File: src/rtl/serial_arith_pkg.sv
// Shared types and constants for the bit-serial arithmetic blocks:
// controller state encoding, default operand width and counter sizing.
package serial_arith_pkg;

    typedef enum logic [1:0] {
        IDLE  = 2'd0,
        SHIFT = 2'd1,
        DONE  = 2'd2
    } state_e;

    localparam int DEFAULT_WIDTH = 8;

    // Counter must reach WIDTH without wrapping, hence the extra bit.
    function automatic int cnt_width(input int width);
        return $clog2(width) + 1;
    endfunction

endpackage

File: src/rtl/fullsubtractor_cell.sv
// One-bit full subtractor: d = x - y - bin, with borrow out.
// Purely combinational; the serial datapath instantiates exactly one.
module fullsubtractor_cell (
    input  logic x,
    input  logic y,
    input  logic bin,
    output logic d,
    output logic bout
);

    assign d    = x ^ y ^ bin;
    assign bout = (~x & y) | (~(x ^ y) & bin);

endmodule

File: src/rtl/serial_subtractor.sv
// Bit-serial subtractor (A - B, LSB first) with start/busy/done handshake.
// Define SERIAL_SUB_OVF_EN to add the signed-overflow output ovf.
module serial_subtractor
    import serial_arith_pkg::*;
#(
    parameter int WIDTH = DEFAULT_WIDTH
) (
    input  logic             clk,
    input  logic             rst_n,
    input  logic             start,
    input  logic [WIDTH-1:0] a,
    input  logic [WIDTH-1:0] b,
    output logic             busy,
    output logic             done,
    output logic [WIDTH-1:0] diff,
    output logic             borrow_out
`ifdef SERIAL_SUB_OVF_EN
    ,
    output logic             ovf
`endif
);

    localparam int CNT_W = cnt_width(WIDTH);
    localparam logic [CNT_W-1:0] LAST_CNT = CNT_W'(WIDTH - 1);

    state_e             state_q, state_d;
    logic [WIDTH-1:0]   a_sr_q, a_sr_d;
    logic [WIDTH-1:0]   b_sr_q, b_sr_d;
    logic [WIDTH-2:0]   res_sr_q, res_sr_d;
    logic               borrow_q, borrow_d;
    logic [CNT_W-1:0]   cnt_q, cnt_d;
    logic [WIDTH-1:0]   diff_q, diff_d;
    logic               borrow_out_q, borrow_out_d;
`ifdef SERIAL_SUB_OVF_EN
    logic               a_msb_q, a_msb_d;
    logic               b_msb_q, b_msb_d;
    logic               ovf_q, ovf_d;
`endif

    logic               d_bit;
    logic               bout_bit;
    logic [WIDTH-1:0]   shifted_res;

    fullsubtractor_cell u_cell (
        .x    (a_sr_q[0]),
        .y    (b_sr_q[0]),
        .bin  (borrow_q),
        .d    (d_bit),
        .bout (bout_bit)
    );

    // The new bit enters at the MSB; after WIDTH shifts this is the full result.
    assign shifted_res = {d_bit, res_sr_q};

    always_comb begin
        // NOTE: every next-state variable holds its current value by default so no latch is inferred.
        state_d      = state_q;
        a_sr_d       = a_sr_q;
        b_sr_d       = b_sr_q;
        res_sr_d     = res_sr_q;
        borrow_d     = borrow_q;
        cnt_d        = cnt_q;
        diff_d       = diff_q;
        borrow_out_d = borrow_out_q;
`ifdef SERIAL_SUB_OVF_EN
        a_msb_d      = a_msb_q;
        b_msb_d      = b_msb_q;
        ovf_d        = ovf_q;
`endif

        case (state_q)
            IDLE, DONE: begin
                if (start) begin
                    a_sr_d   = a;
                    b_sr_d   = b;
                    borrow_d = 1'b0;
                    cnt_d    = '0;
                    state_d  = SHIFT;
`ifdef SERIAL_SUB_OVF_EN
                    a_msb_d  = a[WIDTH-1];
                    b_msb_d  = b[WIDTH-1];
`endif
                end else begin
                    state_d = IDLE;
                end
            end
            SHIFT: begin
                a_sr_d   = a_sr_q >> 1;
                b_sr_d   = b_sr_q >> 1;
                res_sr_d = shifted_res[WIDTH-1:1];
                borrow_d = bout_bit;
                cnt_d    = cnt_q + CNT_W'(1);
                if (cnt_q == LAST_CNT) begin
                    diff_d       = shifted_res;
                    borrow_out_d = bout_bit;
                    state_d      = DONE;
`ifdef SERIAL_SUB_OVF_EN
                    ovf_d        = (a_msb_q ^ b_msb_q) & (a_msb_q ^ d_bit);
`endif
                end
            end
            default: state_d = IDLE;
        endcase
    end

    // NOTE: sequential state uses non-blocking assignments so every flop samples pre-edge values.
    always_ff @(posedge clk or negedge rst_n) begin
        if (!rst_n) begin
            state_q      <= IDLE;
            a_sr_q       <= '0;
            b_sr_q       <= '0;
            res_sr_q     <= '0;
            borrow_q     <= 1'b0;
            cnt_q        <= '0;
            diff_q       <= '0;
            borrow_out_q <= 1'b0;
`ifdef SERIAL_SUB_OVF_EN
            a_msb_q      <= 1'b0;
            b_msb_q      <= 1'b0;
            ovf_q        <= 1'b0;
`endif
        end else begin
            state_q      <= state_d;
            a_sr_q       <= a_sr_d;
            b_sr_q       <= b_sr_d;
            res_sr_q     <= res_sr_d;
            borrow_q     <= borrow_d;
            cnt_q        <= cnt_d;
            diff_q       <= diff_d;
            borrow_out_q <= borrow_out_d;
`ifdef SERIAL_SUB_OVF_EN
            a_msb_q      <= a_msb_d;
            b_msb_q      <= b_msb_d;
            ovf_q        <= ovf_d;
`endif
        end
    end

    assign busy       = (state_q == SHIFT);
    assign done       = (state_q == DONE);
    assign diff       = diff_q;
    assign borrow_out = borrow_out_q;
`ifdef SERIAL_SUB_OVF_EN
    assign ovf        = ovf_q;
`endif

endmodule

File: config.mk
export PLATFORM = ihp-sg13g2
export DESIGN_NAME = serial_subtractor
export DESIGN_NICKNAME = d
export VERILOG_FILES = /design/src/rtl/serial_arith_pkg.sv /design/src/rtl/fullsubtractor_cell.sv /design/src/rtl/serial_subtractor.sv
export SDC_FILE = /design/constraint.sdc
export NUM_CORES = 1
export LEC_CHECK = 0
export ABC_AREA = 1
export BUFFER_PORTS_ARGS = -buffer_cell sg13g2_buf_2
export CORE_ASPECT_RATIO = 0.7
export CORE_MARGIN = 24
export CORE_UTILIZATION = 45
export DETAILED_ROUTE_END_ITERATION = 12
export PLACE_DENSITY = 0.67
export SLEW_MARGIN = 20
export SYNTH_ARGS = -nofsm -noshare
export SYNTH_HDL_FRONTEND = slang
export SYNTH_HIERARCHICAL = 1
export SYNTH_SLANG_ARGS = --single-unit
File: constraint.sdc
create_clock -name clk -period 0.9 [get_ports clk]
set_input_delay 0.135 -clock clk [delete_from_list [all_inputs] [get_ports clk]]
set_output_delay 0.135 -clock clk [all_outputs]
set_load 0.005 [all_outputs]
Word level (Yosys, flattened, before mapping)
Index checks and enable logic that the tools add are counted.
{ "totals": {"word_cells": 37, "output_inout_bits": 11, "input_bits": 19, "ff_bits": 39} }
{ "op_classes": {"muxes": 11, "reduce_logical": 5, "n_bitwise": 7, "add_sub_neg": 1, "n_eq_ne": 5} }
{ "ops": {"columns": ["op", "n"], "rows": [
  ["case mux 8 bit (2 select lines)", 2],
  ["two-way mux 8 bit", 2],
  ["case mux 4 bit (2 select lines)", 1],
  ["adder 4 x 1 -> 4 bit, second input constant", 1],
  ["== test 4 x 3 -> 1 bit, second input constant", 1],
  ["two-way mux 4 bit", 1],
  ["case mux 2 bit (2 select lines)", 1],
  ["AND reduction 2 bit", 2],
  ["AND 1 bit", 2],
  ["== test 2 x 1 -> 1 bit, second input constant", 1],
  ["== test 2 bit, second input constant", 1],
  ["zero test 2 bit", 1],
  ["two-way mux 1 bit", 2],
  ["two-way mux 2 bit", 1],
  ["!= test 2 x 1 -> 1 bit, second input constant", 1],
  ["!= test 2 bit, second input constant", 1],
  ["NOT 1 bit", 2],
  ["case mux 1 bit (2 select lines)", 1],
  ["nonzero test 2 bit", 1],
  ["OR reduction 2 bit", 1],
  ["bitwise XOR 1 bit", 2],
  ["OR 1 bit", 1]
]} }

Longest topological paths before layout
Gate-level depths: netlist of the first run.
{ "logic_depth": {"ltp_word": 5, "ltp_mapped": 8, "ltp_nobuf": 7} }

Modules after synthesis
Netlist of the first run, hierarchy kept.
{ "modules_own_cells": {"columns": ["module", "instances", "cells_each", "seq_area_each_um2", "area_per_inst_um2"], "rows": [
  ["serial_subtractor", 1, 185, 1910.6, 3314.9],
  ["fullsubtractor_cell", 1, 11, 0.0, 88.9]
]} }

Worst setup path after synthesis of the first run
Ideal clock, no wire load.
{ "synth_timing": {"path_type": "reg-to-reg", "start": "register state_q[0]", "end": "register a_sr_q[0]", "period_less_slack_ns": 0.747, "t_required_ns": 0.775, "path_buffers": 2, "arrival_ns": 0.622, "path_stages_with_launch": 7, "setup_ns": 0.125, "setup_slack_ns": 0.153, "cell_sequence": "dfrbpq_1 -> nand2_2 -> buf_8 -> nand2_2 -> buf_8 -> nor2_1 -> nor3_2"} }
{ "synth_between": {"elab_chain_len": 4, "elab_cells_between_ends": 8, "cone_classes": "3 x eq/ne; 1 x mux; 4 x reduce/logical"} }
{ "synth_lines": {"columns": ["element", "line", "source"], "rows": [
  ["from (decl)", "serial_subtractor.sv:26", "state_e state_q, state_d;"],
  ["from (signal assigned)", "serial_subtractor.sv:123", "state_q <= state_d;"],
  ["== test 2 bit / zero test 2 bit (equally long branches)", "serial_subtractor.sv:71", "case (state_q)"],
  ["OR reduction 2 bit", "serial_subtractor.sv:71", null],
  ["!= test 2 bit (no line) / nonzero test 2 bit (equally long branches)", null, null],
  ["AND reduction 2 bit (no line)", null, null],
  ["to (signal assigned)", "serial_subtractor.sv:124", "a_sr_q <= a_sr_d;"],
  ["to (decl)", "serial_subtractor.sv:27", "logic [WIDTH-1:0] a_sr_q, a_sr_d;"]
]} }
Several ways; a longest one is shown, not always the timed one.
A chain may end at the register's enable or synchronous reset.

Final worst setup path of the first run
{ "layout_timing": {"start": "register state_q[1]", "end": "register res_sr_q[0]"} }
{ "layout_between": {"elab_chain_len": 1} }
{ "layout_lines": {"columns": ["element", "line", "source"], "rows": [
  ["== test 2 x 1 -> 1 bit", "serial_subtractor.sv:71", null],
  ["to (signal assigned)", "serial_subtractor.sv:126", "res_sr_q <= res_sr_d;"],
  ["to (decl)", "serial_subtractor.sv:29", "logic [WIDTH-2:0] res_sr_q, res_sr_d;"]
]} }
Every way passes these cells.

==> results of run 1 <==
## flip-flops by register name (all words and copies together) (netlist names)
signal      cells
borrow_q        1
state_q         2
diff            8
borrow_out      1
res_sr_q        7
cnt_q           4
b_sr_q          8
a_sr_q          8
## where the power goes
| group | switching (mW) | internal [mW] |
|---|---|---|
| clock network | 0.368 | 0.369 |
| logic | 1.16 | 1.09 |
| registers | 0.329 | 3.50 |
## layout by cell type (no fill, tap or decap), types with 4 or more instances in the layout
cell	instances
nand2_2	7
nor3_1	13
a21oi_1	5
buf_1	28
o21ai_1	7
inv_1	12
inv_2	4
buf_8	4
nor2_2	10
nor3_2	16
nand3_1	14
buf_4	10
nor2_1	23
dfrbpq_1	36
nand2_1	31
buf_2	38
## worst min path at each step
stage | cells past startpoint | end | slack (ns) | startpoint
after floorplan | 0 | a_sr_q[0] | 0.23 | rst_n
after global placement | 2 | diff[6] | 0.28 | diff[6]
after detailed placement | 2 | diff[6] | 0.28 | diff[6]
after CTS | 3 | b_sr_q[7] | 0.08 | b[7]
after global routing | 3 | b_sr_q[7] | 0.07 | b[7]
final | 3 | b_sr_q[7] | 0.09 | b[7]
## critical path: stages, from the launching register on
cell,delay [ns]
dfrbpq_1,0.19
inv_2,0.04
nand2_2,0.05
buf_2,0.10
buf_4,0.12
buf_2,0.11
mux2_1,0.16
## kinds of logic (layout without fill, tap and decap cells)
family,count (synthesis),after routing,synth area share
AOI/OAI and AO/OA,13,13,0.0352
buffers and inverters,27,97,0.0821
DFF,39,39,0.561
muxes,1,1,0.00533
and+or+nand+nor,116,116,0.316
## timing repair
| action | in CTS | in global routing |
|---|---|---|
| resized for setup | 6 | 15 |
| setup endpoints to repair | 5 | 32 |
| pin swaps | 3 | 3 |
| setup buffers | 2 | 8 |
| hold endpoints to repair | 0 | 0 |
| gates cloned | 0 | 0 |
## cell type report
type	count	area (um^2)
clock inverters	1	5.44
clock buffers	9	131
multi-input cells	130	1240
inverters	16	99.8
flip-flops and latches	39	1920
repair buffers	71	657
fillers	394	3010
## layer usage
| layer | routed length (um) | track usage | part of all wire |
|---|---|---|---|
| Metal5 | 0 | 0 | 0 |
| Metal4 | 50 | 0 | 0.0083 |
| Metal3 | 2830 | 0.0806 | 0.47 |
| Metal2 | 3110 | 0.108 | 0.52 |
==> impl_metrics.ini, run 1 <==
[global_route]
grt_remaining_overflow = 0
grt_max_degree = 9
antenna_found_initial = 0
grt_use_total = 0.0462
grt_first_pass_wirelength_mm = 9.44
grt_pass1_vias = 1583

[cells_and_area]
utilization = 0.574
drive_gt1_frac = 0.350
postLayoutCellArea_um2 = 4050
fin_nets = 286
syn2layout_area_growth_pct = 18.9
num_antenna_cells = 0
fin_cells = 266

[status]
status = finished clean

[synth]
synth_cell_types = 18
synth_top_area_frac = 0.561
synth_seq_area_share = 0.561
synth_common_cells = dfrbpq_1 (39), nand2_1 (32), nor2_1 (27), nor3_2 (15)
syn_area_um2 = 3400
ys_ff_latch = 39
synth_top_area_cell = dfrbpq_1
avgSynthCellArea_um2 = 17.4
synth_ff_type = dfrbpq_1
syn_inst = 196
syn_nets = 215
synth_warnings = 4
synth.top_cells.by_area = dfrbpq_1 (56%), nor3_2 (7.2%), nand2_1 (6.8%)
synth.most_common_cell = dfrbpq_1

[power]
leakagePower_nw = 211
cellPowerDensity_nw_per_um2 = 1690
total_power_mw = 6.82
vdd_ir_drop_max_mv = 26.2

[placed_design]
place.gp.congestion = 0.499
hpwl_mm = 4.55
place_inst = 246
dpl_cell_area_um2 = 3760
dp_slack_ns = 0.00344
portBuffers = 29

[routing]
firstDrtPassIters = 4
drc = 0
drtIter0Drc = 59
wl_per_cell_um = 22.5
drt-total-wl_mm = 5.99
vias_per_cell = 5.59
ant_nets = 0
num_vias = 1486

[worst_setup_path]
reg2reg_slack_ns = 0.03
timing.rr.end = res_sr_q[0]
arrival_ns = 0.98
cp_max_fo = 8
worstSetupPathType = reg2reg
r2r_cells = 6
endpoint_kind = flop
crit_end = res_sr_q[0]
cp.required_ns = 1.01
crit_start = state_q[1]
r2r_start = state_q[1]
startpoint_type = flop

[clocking]
clk_pin_slew_worst_paths_ns = 0.04
cts_max_level = 3
ctsLongestPathBuffers = 2
hold_buffers = 0
cts-root-buf = buf_4
insertion_delay_ns = 0.22
cts.sinks = 39
cts_tree = done
cts_buffers = 9

[timing]
worstMarginPinSlew_ns = 0.238
finalSetupTns_ns = 0
timing.final.ws_setup_ns = 0.0272
fin_worst_skew_ns = 0.00331
max_freq_mhz = 1150
final.period_utilization = 0.970
period_needed_ns = 0.873
max_slew_margin = 0.905
setup_violations = 0
hold_viol_final = 0
maxSlewViolCount = 0
holdWs_ns = 0.0865
rsz0062_at_grt = true
drv_fanout = 0

[die]
die_w_um = 152
fp.dieH_um = 121
num_tap_cells = 0
dieArea_um2 = 18400
coreArea_um2 = 7050
io_pins = 30
rows = 18
initial_core_util = 0.483

[hold_path]
min_path_type = in2reg

[job]
maxCapViolCount = 0
No activity file was read; power rests on OpenSTA's default activity.
==> run 2, diff against run 1 <==
Settings changed: CORE_MARGIN 24 to unset, CORE_UTILIZATION 45 to 26, PLACE_DENSITY 0.67 to unset.
==> impl_metrics.ini, run 2 (same netlist as run 1, synthesis figures left out) <==
[die]
fp.dieH_um = 131
num_tap_cells = 0
io_pins = 30
dieArea_um2 = 22500
die_w_um = 172
rows = 24
initial_core_util = 0.275
coreArea_um2 = 12400

[worst_setup_path]
worstSetupPathType = reg2out
endpoint_kind = output port
arrival_ns = 0.73
cp_max_fo = 7
cp.required_ns = 0.76
startpoint_type = flop

[timing]
hold_viol_final = 0
period_needed_ns = 0.865
max_slew_margin = 0.913
maxSlewViolCount = 0
holdWs_ns = 0.0785
timing.final.ws_setup_ns = 0.0352
setup_violations = 0
final.period_utilization = 0.961
fin_worst_skew_ns = 0.00610
drv_fanout = 0
worstMarginPinSlew_ns = 0.218
rsz0062_at_grt = true
max_freq_mhz = 1160

[cells_and_area]
seq_area_um2 = 1910
final_common_cell = dfrbpq_1
multi_input_area_um2 = 1220
fillers = 830
syn2layout_area_growth_pct = 18.7
most-common-layout-cells = dfrbpq_1 (37), buf_2 (36), nand2_1 (31), nor2_1 (27), buf_1 (24)
drive_gt1_frac = 0.338
fin_nets = 283
num_antenna_cells = 0

[clocking]
ctsLongestPathBuffers = 2
insertion_delay_ns = 0.23
cts.sinks = 39
clk_pin_slew_worst_paths_ns = 0.04
hold_buffers = 0
cts_max_level = 3
cts-root-buf = buf_4
cts_tree = done
cts_buffers = 9

[global_route]
antenna_found_initial = 0
grt_use_total = 0.0390
grt_remaining_overflow = 0
grt_pass1_vias = 1528
grt_max_degree = 9
grt_first_pass_wirelength_mm = 9.67

[routing]
wl_metal3_mm = 2.88
vias_per_cell = 5.26
metal4_wirelength_um = 21
wl_per_cell_um = 22.7
drtIter0Drc = 48
drt-total-wl_mm = 5.97
num_vias = 1384
firstDrtPassIters = 4
drc = 0
wl_metal2_mm = 3.07
ant_nets = 0

[power]
vdd_ir_drop_max_mv = 8.79
total_power_mw = 6.85
leakagePower_nw = 538
switchingPower_mw = 1.85
netSwitchingFraction = 0.270
power.internal_mw = 5.00
power_frac_clock = 0.110
pwr-share-comb = 0.335
cellPowerDensity_nw_per_um2 = 1700
p_seq_frac = 0.555

[placed_design]
portBuffers = 29
place.gp.congestion = 0.489
dp_slack_ns = -0.00194
hpwl_mm = 4.58

[hold_path]
min_path_type = in2reg

[job]
maxCapViolCount = 0

[status]
status = finished clean
## run 2: cell types whose count changed in the layout (fill, tap and decap cells not counted)
cell,previous run,this run
dfrbpq_2,3,2
nor2_1,23,27
buf_1,28,24
nor2_2,10,6
buf_2,38,36
buf_4,10,14
buf_8,4,2
buf_16,0,1
dfrbpq_1,36,37
## run 2: worst paths after layout
check | start | to | slack, ns | depth (start not counted)
max | state_q[1] | busy | 0.04 | 5
min | a[7] | a_sr_q[7] | 0.08 | 3
max reg2reg | cnt_q[1] | diff[7] | 0.04 | 6
min reg2reg | diff[6] | diff[6] | 0.29 | 2
max in group asynchronous | rst_n | b_sr_q[6] | 0.49 | 3
min in group asynchronous | rst_n | res_sr_q[2] | 0.26 | 2
## run 2: power groups by stage
stage | sequential, mW | clock [mW] | combinational, mW
CTS | 3.81 | 0.780 | 2.08
global route | 3.87 | 0.856 | 2.60
detailed placement | 3.83 | 0 | 1.95
global placement | 3.81 | 0 | 1.89
finish | 3.80 | 0.754 | 2.29
floorplan | 3.76 | 0 | 1.56
## run 2: layout make-up
cell class	instances	area share
Multi-Input combinational cell	130	0.303
Sequential cell	39	0.474
Inverter	16	0.0247
Clock buffer	9	0.0323
Timing Repair Buffer	68	0.165
Clock inverter	1	0.00135
## run 2: worst max-delay path: stages, from the launching register on
cell	delay (ns)
dfrbpq_1	0.18
inv_2	0.03
nand2_2	0.08
inv_4	0.06
buf_16	0.08
buf_8	0.06
## run 2: repair_timing
item,in CTS,in global routing
gates resized for setup,8,13
setup buffers,2,8
pin swaps,1,2
endpoints found under the hold margin,0,0
endpoints found under the setup margin,5,26
## run 2: stage by stage
stage | utilization | cell area (um^2) | TNS, ns | std cells
final | 0.327 | 4040 | 0 | 263
after CTS | 0.315 | 3900 | -0.0000635 | 255
after floorplan | - | 3400 | 0 | 196
after global placement | 0.300 | 3710 | 0 | 243
after detailed placement | 0.300 | 3710 | -0.00194 | 243
after global routing | 0.327 | 4040 | -0.385 | 263
## run 2: routing by layer
metal | GRT usage | vias up | part of all wire
Metal3 | 0.0714 | 6 | 0.48
Metal4 | 0 | 0 | 0.0035
Metal5 | 0 | - | 0
Metal1 | - | 796 | -
Metal2 | 0.0856 | 582 | 0.51
